`src/rtl/wb_uart_tx_if.sv`:
```
// Wishbone B4 pipelined bus bundle shared by the UART transmitter and its master.
interface if_wb;
   logic        clk;
   logic        rst;
   logic        cyc;
   logic        stb;
   logic        we;
   logic [15:0] adr;
   logic [15:0] s_dat_i;
   logic [15:0] s_dat_o;
   logic        ack;
   logic        stall;

   modport slave (
      input  clk, rst, cyc, stb, we, adr, s_dat_i,
      output s_dat_o, ack, stall
   );
endinterface

```
`src/rtl/wb_uart_tx.sv`:
```
// Wishbone slave that queues bytes in a small FIFO and shifts them out as 8N1 serial frames.
module wb_uart_tx #(
   parameter int unsigned DIV_RESET  = 434,
   parameter int unsigned FIFO_DEPTH = 8
) (
   if_wb.slave  wb,
   output logic txd
);
   localparam int PTR_W = $clog2(FIFO_DEPTH);
   localparam int CNT_W = $clog2(FIFO_DEPTH + 1);

   typedef enum logic [1:0] {IDLE, START, DATA, STOP} state_t;

   state_t           state_q, state_d;
   logic [7:0]       mem_q [FIFO_DEPTH];
   logic [PTR_W-1:0] wr_ptr_q, wr_ptr_d, rd_ptr_q, rd_ptr_d;
   logic [CNT_W-1:0] count_q, count_d;
   logic [15:0]      divisor_q, divisor_d, div_q, div_d, baud_q, baud_d;
   logic [15:0]      dat_q, dat_d, rdata, div_eff;
   logic [7:0]       shift_q, shift_d;
   logic [2:0]       bit_q, bit_d;
   logic             txd_q, txd_d, ack_q, ack_d;
   logic             full, empty, accept, push, pop, bit_end;

   assign full     = (count_q == CNT_W'(FIFO_DEPTH));
   assign empty    = (count_q == '0);
   assign wb.stall = wb.cyc & wb.stb & wb.we & (wb.adr[1:0] == 2'd0) & full;
   assign accept   = wb.cyc & wb.stb & ~wb.stall;
   assign push     = accept & wb.we & (wb.adr[1:0] == 2'd0);
   assign div_eff  = (divisor_q == 16'd0) ? 16'd1 : divisor_q;
   assign bit_end  = (baud_q == div_q - 16'd1);

   assign wb.ack     = ack_q;
   assign wb.s_dat_o = dat_q;
   assign txd        = txd_q;

   // Register file and response path
   always_comb begin
      rdata = '0;
      case (wb.adr[1:0])
         2'd1: begin
            rdata[0]   = (state_q != IDLE) | ~empty;
            rdata[1]   = full;
            rdata[2]   = empty;
            rdata[6:3] = 4'(count_q);
         end
         2'd2:    rdata = divisor_q;
         default: rdata = '0;
      endcase
      ack_d     = accept;
      dat_d     = (accept & ~wb.we) ? rdata : 16'd0;
      divisor_d = divisor_q;
      if (accept & wb.we & (wb.adr[1:0] == 2'd2)) divisor_d = wb.s_dat_i;
   end

   always_comb begin
      wr_ptr_d = wr_ptr_q + PTR_W'(push);
      rd_ptr_d = rd_ptr_q + PTR_W'(pop);
      case ({push, pop})
         2'b10:   count_d = count_q + 1'b1;
         2'b01:   count_d = count_q - 1'b1;
         default: count_d = count_q;
      endcase
   end

   // Next-state logic
   always_comb begin
      state_d = state_q;
      case (state_q)
         IDLE:    if (!empty) state_d = START;
         START:   if (bit_end) state_d = DATA;
         DATA:    if (bit_end && bit_q == 3'd7) state_d = STOP;
         STOP:    if (bit_end) state_d = empty ? IDLE : START;
         default: state_d = IDLE;
      endcase
   end

   // Datapath and outputs; txd_d follows state_d so the pin flop mirrors state_q
   always_comb begin
      pop     = ((state_q == IDLE) & ~empty) | ((state_q == STOP) & bit_end & ~empty);
      shift_d = shift_q;
      div_d   = div_q;
      baud_d  = baud_q;
      bit_d   = bit_q;
      if (pop) begin
         shift_d = mem_q[rd_ptr_q];
         div_d   = div_eff;
         baud_d  = '0;
         bit_d   = '0;
      end else if (state_q != IDLE) begin
         if (bit_end) begin
            baud_d = '0;
            if (state_q == DATA) begin
               shift_d = shift_q >> 1;
               bit_d   = bit_q + 3'd1;
            end
         end else begin
            baud_d = baud_q + 16'd1;
         end
      end
      case (state_d)
         START:   txd_d = 1'b0;
         DATA:    txd_d = shift_d[0];
         default: txd_d = 1'b1;
      endcase
   end

   always_ff @(posedge wb.clk) begin
      if (wb.rst) begin
         state_q   <= IDLE;
         wr_ptr_q  <= '0;
         rd_ptr_q  <= '0;
         count_q   <= '0;
         divisor_q <= 16'(DIV_RESET);
         div_q     <= 16'd1;
         baud_q    <= '0;
         shift_q   <= '0;
         bit_q     <= '0;
         txd_q     <= 1'b1;
         ack_q     <= 1'b0;
         dat_q     <= '0;
      end else begin
         state_q   <= state_d;
         wr_ptr_q  <= wr_ptr_d;
         rd_ptr_q  <= rd_ptr_d;
         count_q   <= count_d;
         divisor_q <= divisor_d;
         div_q     <= div_d;
         baud_q    <= baud_d;
         shift_q   <= shift_d;
         bit_q     <= bit_d;
         txd_q     <= txd_d;
         ack_q     <= ack_d;
         dat_q     <= dat_d;
      end
   end

   always_ff @(posedge wb.clk) begin
      if (push) mem_q[wr_ptr_q] <= wb.s_dat_i[7:0];
   end
endmodule

```
`src/flat_wrapper.sv`:
```
// flat-port wrapper written by rule: the top's interface ports become plain ports
module wb_uart_tx_flat 
#(
   parameter int unsigned DIV_RESET  = 434,
   parameter int unsigned FIFO_DEPTH = 8
)
  (txd, wb_clk, wb_rst, wb_cyc, wb_stb, wb_we, wb_adr, wb_s_dat_i, wb_s_dat_o, wb_ack, wb_stall);
  if_wb wb_i ();
  output logic txd;
  input wire logic [$bits(wb_i.clk)-1:0] wb_clk;
  input wire logic [$bits(wb_i.rst)-1:0] wb_rst;
  input wire logic [$bits(wb_i.cyc)-1:0] wb_cyc;
  input wire logic [$bits(wb_i.stb)-1:0] wb_stb;
  input wire logic [$bits(wb_i.we)-1:0] wb_we;
  input wire logic [$bits(wb_i.adr)-1:0] wb_adr;
  input wire logic [$bits(wb_i.s_dat_i)-1:0] wb_s_dat_i;
  output wire logic [$bits(wb_i.s_dat_o)-1:0] wb_s_dat_o;
  output wire logic [$bits(wb_i.ack)-1:0] wb_ack;
  output wire logic [$bits(wb_i.stall)-1:0] wb_stall;
  assign wb_i.clk = wb_clk;
  assign wb_i.rst = wb_rst;
  assign wb_i.cyc = wb_cyc;
  assign wb_i.stb = wb_stb;
  assign wb_i.we = wb_we;
  assign wb_i.adr = wb_adr;
  assign wb_i.s_dat_i = wb_s_dat_i;
  assign wb_s_dat_o = wb_i.s_dat_o;
  assign wb_ack = wb_i.ack;
  assign wb_stall = wb_i.stall;
  wb_uart_tx #(.DIV_RESET(DIV_RESET), .FIFO_DEPTH(FIFO_DEPTH)) u_core (.wb(wb_i), .txd(txd));
endmodule
```
`config.mk`:
```
export PLATFORM = asap7
export DESIGN_NAME = wb_uart_tx_flat
export DESIGN_NICKNAME = d
export VERILOG_FILES = /design/src/rtl/wb_uart_tx_if.sv /design/src/rtl/wb_uart_tx.sv /design/src/flat_wrapper.sv
export SDC_FILE = /design/constraint.sdc
export NUM_CORES = 1
export LEC_CHECK = 0
export ABC_AREA = 0
export BUFFER_PORTS_ARGS = -buffer_cell BUFx2_ASAP7_75t_R
export CORE_ASPECT_RATIO = 1.5
export CORE_MARGIN = 1
export CORE_UTILIZATION = 55
export CORNER = BC
export DETAILED_ROUTE_END_ITERATION = 8
export GPL_TIMING_DRIVEN = 0
export PLACE_DENSITY = 0.79
export SLEW_MARGIN = 40
export SYNTH_ARGS = -nofsm -noshare
export SYNTH_HDL_FRONTEND = slang
export SYNTH_SLANG_ARGS = --single-unit
```
`constraint.sdc`:
```
# times in ps, capacitances in fF
create_clock -name wb_clk -period 310 [get_ports wb_clk]
set_input_delay 0 -clock wb_clk [delete_from_list [all_inputs] [get_ports wb_clk]]
set_output_delay 0 -clock wb_clk [all_outputs]
set_load 1 [all_outputs]
```
==> results of run 1 <==
## worst register-to-register path, stage by stage, from the launching register on
cell,delay (ps)
DFFHQNx1,40
BUFx6f,16
AND4x2,31
AND4x1,28
XOR2x2,23
OR4x1,27
OR5x2,40
AO21x2,23
INVx3,8
FAx1,17
NAND2x1,15
AO21x1,15
AND3x1,19
OA21x2,15
## flip-flops by register name, summed over array words and instances (netlist names)
signal / count
u_core.baud_q: 16
u_core.bit_q: 3
u_core.count_q: 4
u_core.div_q: 16
u_core.divisor_q: 16
u_core.mem_q: 64
u_core.rd_ptr_q: 3
u_core.shift_q: 8
u_core.state_q: 2
u_core.txd: 1
u_core.wb.ack: 1
u_core.wb.s_dat_o: 16
u_core.wr_ptr_q: 3
## through the flow
step	worst slack [ps]	power (uW)	cell area [um^2]	std cells
after floorplan	-20.2	2190	114	871
after global placement	-37.6	2310	120	1032
after detailed placement	-41.2	2330	120	1032
after CTS	-14.1	3190	134	1165
after global routing	-20.9	3300	134	1170
final	-15.2	3220	134	1170
## report_power, final
group	total, uW	switching [uW]	internal [uW]
registers	996	81.4	914
logic	1450	684	765
clock network	777	321	456
total	3220	1090	2140
## final timing paths
| kind | cells past startpoint | start | end |
|---|---|---|---|
| worst max-delay path | 13 | u_core.div_q[0]$_SDFFE_PP1P_ | u_core.count_q[2]$_SDFFE_PP0P_ |
| worst min register to register | 1 | u_core.shift_q[6]$_SDFFE_PP0P_ | u_core.shift_q[6]$_SDFFE_PP0P_ |
| worst max register to register | 13 | u_core.div_q[0]$_SDFFE_PP1P_ | u_core.count_q[2]$_SDFFE_PP0P_ |
| worst min-delay path | 5 | wb_s_dat_i[4] | u_core.mem_q[2][4]$_DFFE_PP_ |
## routing by layer
metal / vias to the layer above / global-route usage / share of wire
M7: - / 0 / 0
M6: 0 / 0 / 0
M5: 2 / 0.0352 / 0.036
M4: 59 / 0.0215 / 0.056
M3: 329 / 0.259 / 0.58
M2: 4244 / 0.189 / 0.33
M1: 3266 / - / -
## what timing repair did
item | in CTS | in global routing
hold buffers | 84 | 0
setup endpoints to repair | 2 | 22
setup buffers | 17 | 5
resized for setup | 4 | 5
endpoints found under the hold margin | 119 | 0
pin swaps | 5 | 5
## final cells by class
cell class | count | area (um^2) | area share
Inverter | 65 | 2.87 | 0.0214
Clock inverter | 8 | 1.27 | 0.00946
Buffer | 69 | 6.11 | 0.0456
Timing Repair Buffer | 139 | 10.5 | 0.0780
Clock buffer | 24 | 4.86 | 0.0362
Multi-Input combinational cell | 584 | 60.2 | 0.449
Sequential cell | 153 | 44.6 | 0.333
Tap cell | 128 | 3.73 | 0.0278
## layout by cell type, fill, tap and decap left out, types with 27 or more instances in the layout
| cell | synthesis | final |
|---|---|---|
| NAND2x1 | 92 | 92 |
| DFFHQNx1 | 153 | 151 |
| AND2x2 | 49 | 49 |
| OA21x2 | 60 | 60 |
| INVx1 | 64 | 64 |
| AND3x1 | 27 | 27 |
| BUFx2 | 52 | 170 |
| AO21x1 | 76 | 76 |
| OA211x2 | 42 | 42 |
| NOR2x1 | 48 | 48 |
## cells by family (layout without fill, tap and decap cells)
logic type | after synthesis | after routing | share of synthesized area
simple gates | 320 | 320 | 0.262
compound gates | 230 | 230 | 0.219
buf+inv | 134 | 305 | 0.0774
fa+ha+maj | 2 | 2 | 0.00295
xor+xnor | 32 | 32 | 0.0453
flops | 153 | 153 | 0.393
==> run_results.csv, run 1 <==
group,metric,value,unit
yosys,synth_nets,909,
clock_tree,root_buffer,"BUFx4",
route,m2_length,756,um
floorplanning,initial_utilization,0.563,
finish,fin_util,0.665,
yosys,yosys-top-cells-count,"DFFHQNx1 (153), NAND2x1 (92), AO21x1 (76)",
route,vias_per_cell,6.75,
worst_setup_path,crit_arrival,378,ps
clock_tree,cts_inserted_buffers,17,
run,cap_violations,0,
timing,worst_pin_slew,66.9,ps
global_routing,grt.total_usage,0.106,
worst_setup_path,r2r_slack,-15,ps
place,port_buffers,33,
yosys,ys.flop_type,"DFFHQNx1",
yosys,synth_area_leaders,"DFFHQNx1 (39%), NAND2x1 (7.1%), AO21x1 (5.9%), OA21x2 (5.4%), OA211x2 (4.3%)",
timing,relSlewSlack,0.791,
power,power_density,24000,nW/um^2
global_routing,grt_max_degree,17,
run_status,status,"complete, but fails checks",
floorplanning,die_area,269,um^2
global_routing,overflow,0,
worst_setup_path,slowest_delay,40,ps
worst_setup_path,cp_max_fo,7,
worst_setup_path,start_kind,"flop",
worst_setup_path,slowest_stage,"DFFHQNx1",
run_status,violations,"negative setup slack",
timing,fin_setup_tns,-24.9,ps
floorplanning,core_area,202,um^2
floorplanning,die_h,19.6,um
worst_setup_path,cp_data_required_time,363,ps
yosys,yosys_register_bits,153,
yosys,synth_largest_area_cell,"DFFHQNx1",
timing,rsz0062_at_grt,"true",
place,place.gp.congestion,0.544,
clock_tree,cts_sinks,153,
route,drc,0,
clock_tree,clockBufferDepth,2,
timing,hold_violations,0,
worst_setup_path,cp_num_buf_inv,2,
yosys,synth_top_area_share,0.393,
worst_setup_path,crit_family,"simple AND/OR/NAND/NOR gates",
route,dr.pass1.iters,4,
clock_tree,h-tree-depth,4,
power,cellLeakagePower,0.0917,uW
floorplanning,ios,56,
global_routing,grt_pass1_wl,3640,um
clock_tree,worstSkewPairLatency,64,ps
worst_setup_path,endpoint_kind,"flop",
route,vias,7900,
finish,antenna_cells,0,
route,first_iter_violations,261,
timing,fin_crit,325,ps
timing,hold_slack,1.94,ps
route,wl_per_cell,1.95,um
floorplanning,rows,64,
timing,worst_slack,-15.2,ps
timing,max_freq,3070,MHz
timing,drv_slew,0,
yosys,synth_warnings,1,
min_path,hold_class,"input port to flop",
floorplanning,fp.dieW,13.7,um
timing,finalCritPeriodShare,1.05,
timing,skew,4.90,ps
yosys,avgSynthCellArea,0.130,um^2
yosys,seq_area_frac_synth,0.393,
yosys,syn_inst,871,
yosys,async_reset_ff_frac,0,
route,wl_m3,1320,um
finish,syn2layout_area_growth,18.1,%
yosys,yosysUniqueCellTypes,45,
finish,layout-drive-gt1-share,0.458,
clock_tree,cts_tree,"built",
clock_tree,clk_pin_slew,14,ps
timing,setup_viol,2,
place,dp.final_hpwl,1660,um
route,dr_wl_m4,127,um
yosys,synth.most_common_cell,"DFFHQNx1",
route,drt-total-wl,2290,um
power,ir_drop,7370,uV
finish,fill_cells,998,
worst_setup_path,criticalPathCategory,"flop to flop",
global_routing,grt_pass1_vias,7735,
route,antenna_left,0,
yosys,synth.cell_area,114,um^2
worst_setup_path,path_cells,"BUFx6f -> AND4x2 -> AND4x1 -> XOR2x2 -> OR4x1 -> OR5x2 -> AO21x2 -> INVx3 -> FAx1 -> NAND2x1 -> AO21x1 -> AND3x1 -> OA21x2",
finish,fin_nets,1067,
(Power assumes the default switching activity.)
==> inputs of run 2 (changes only) <==
==> constraint.sdc (replaced) <==
# times in ps, capacitances in fF
create_clock -name wb_clk -period 310 [get_ports wb_clk]
set_input_delay 46.5 -clock wb_clk [delete_from_list [all_inputs] [get_ports wb_clk]]
set_output_delay 46.5 -clock wb_clk [all_outputs]
set_load 1 [all_outputs]
==> run_results.csv, run 2 (synthesis gave the netlist of run 1 again) <==
group,metric,value,unit
worst_setup_path,reg2reg_from,"u_core.div_q[0]$_SDFFE_PP1P_",
place,port_buffers,33,
finish,fin_nets,987,
route,wl_per_cell,2.02,um
global_routing,overflow,0,
run,cap_violations,0,
worst_setup_path,crit_arrival,381,ps
global_routing,grt_pass1_vias,7246,
global_routing,grt_max_degree,17,
power,p_total,3230,uW
clock_tree,h-tree-depth,4,
floorplanning,core_area,202,um^2
finish,final_cells,1090,
finish,antenna_cells,0,
floorplanning,die_area,269,um^2
power,power_density,25200,nW/um^2
worst_setup_path,r2r_slack,-18,ps
worst_setup_path,rr_endpoint,"u_core.count_q[2]$_SDFFE_PP0P_",
worst_setup_path,cp_data_required_time,363,ps
timing,fin_crit,328,ps
finish,largest_reg_flops,64,
route,dr.pass1.iters,4,
floorplanning,die_h,19.6,um
route,first_iter_violations,162,
run_status,violations,"negative setup slack",
power,ir_drop,7490,uV
finish,syn2layout_area_growth,13.2,%
timing,worst_pin_slew,64.1,ps
place,dp.final_hpwl,1660,um
global_routing,grt_pass1_wl,3460,um
worst_setup_path,cp_max_fo,7,
route,wl_m3,1260,um
run_status,status,"complete, but fails checks",
timing,drv_slew,0,
finish,final_common_cell,"DFFHQNx1",
worst_setup_path,endpoint,"u_core.count_q[2]$_SDFFE_PP0P_",
clock_tree,clk_pin_slew,13,ps
floorplanning,ios,56,
timing,max_freq,3050,MHz
route,drt-total-wl,2200,um
timing,rsz0062_at_grt,"true",
route,antenna_left,0,
route,dr_wl_m4,120,um
timing,relSlewSlack,0.800,
place,place.gp.congestion,0.544,
finish,top_register,"u_core.mem_q",
floorplanning,fp.dieW,13.7,um
finish,layout-drive-gt1-share,0.413,
route,vias,7554,
route,drc,0,
global_routing,grt.total_usage,0.101,
worst_setup_path,criticalPathCategory,"flop to flop",
worst_setup_path,endpoint_kind,"flop",
clock_tree,cts_tree,"built",
min_path,min_delay_path_depth,2,
power,cellLeakagePower,0.0880,uW
timing,finalCritPeriodShare,1.06,
timing,hold_violations,0,
timing,skew,5.58,ps
clock_tree,clockBufferDepth,2,
route,vias_per_cell,6.93,
worst_setup_path,reg2reg_depth,13,
clock_tree,cts_sinks,153,
floorplanning,rows,64,
worst_setup_path,start_kind,"flop",
floorplanning,initial_utilization,0.563,
clock_tree,cts_inserted_buffers,17,
clock_tree,worstSkewPairLatency,64,ps
place,dp.cells,1032,
timing,hold_slack,2.99,ps
route,m2_length,744,um
timing,setup_viol,4,
finish,most-common-layout-cells,"DFFHQNx1 (151), NAND2x1 (92), BUFx2 (87), AO21x1 (76), INVx1 (64)",
min_path,hold_class,"input port to flop",
finish,fill_cells,1031,
worst_setup_path,startpoint,"u_core.div_q[0]$_SDFFE_PP1P_",
clock_tree,root_buffer,"BUFx4",
timing,worst_slack,-18.2,ps
place,post-place-ws,-41.2,ps
run 2: changes by cell type in the layout (fill, tap and decap cells not counted):
| cell | delta |
|---|---|
| BUFx12f | +1 |
| BUFx2 | -83 |
| BUFx3 | +1 |
| BUFx4 | +1 |
run 2: worst min-delay path by stage:
stage / from / end / slack [ps]
floorplan: u_core.shift_q[2]$_SDFFE_PP0P_ / u_core.shift_q[2]$_SDFFE_PP0P_ / 34
finish: wb_s_dat_i[10] / u_core.divisor_q[10]$_SDFFE_PP0P_ / 3
detailed placement: u_core.shift_q[6]$_SDFFE_PP0P_ / u_core.shift_q[6]$_SDFFE_PP0P_ / 36
CTS: wb_s_dat_i[15] / u_core.divisor_q[15]$_SDFFE_PP0P_ / 3
global route: wb_s_dat_i[10] / u_core.divisor_q[10]$_SDFFE_PP0P_ / 0.1
global placement: u_core.shift_q[6]$_SDFFE_PP0P_ / u_core.shift_q[6]$_SDFFE_PP0P_ / 35
run 2: what timing repair did:
action                                 4_1_cts  5_1_grt
endpoints found under the hold margin        0        1
gates resized for setup                      4        8
setup endpoints to repair                    2       23
setup buffers                               17        8
pin swaps                                    5        6
gates cloned                                 0        1
hold buffers                                 0        1
run 2: cell type report:
class | count | area [um^2] | share of cell area
multi-input cells | 584 | 60.2 | 0.468
flip-flops and latches | 153 | 44.6 | 0.347
plain buffers | 69 | 6.28 | 0.0489
clock buffers | 24 | 4.86 | 0.0378
repair buffers | 59 | 4.68 | 0.0364
well taps | 128 | 3.73 | 0.0290
inverters | 65 | 2.87 | 0.0224
clock inverters | 8 | 1.27 | 0.00987
run 2: critical path: stages, from the launching register on:
cell      delay [ps]
DFFHQNx1          39
BUFx6f            16
AND4x2            30
AND4x1            28
XOR2x2            23
OR4x1             27
OR5x2             41
AO21x2            23
INVx3              8
FAx1              17
NAND2x1           15
AO21x1            15
AND3x1            19
OA21x2            15
run 2: power by group:
group          total, uW  internal [uW]  switching (uW)
Combinational       1460            776             685
Sequential           996            914            81.3
Clock                778            456             321
run 2: per-layer routing:
layer	track usage	part of all wire	vias up
M5	0.0322	0.032	0
M4	0.0240	0.055	59
M1	-	-	3106
M3	0.244	0.57	304
M2	0.182	0.34	4085
M7	0	0	-
M6	0	0	0
run 2: stage by stage:
stage	util	instance area [um^2]	setup TNS [ps]
global route	0.638	129	-48.2
CTS	0.632	127	-24.0
global placement	0.594	120	-71.2
floorplan	-	114	-37.2
detailed placement	0.594	120	-89.3
finish	0.638	129	-31.5
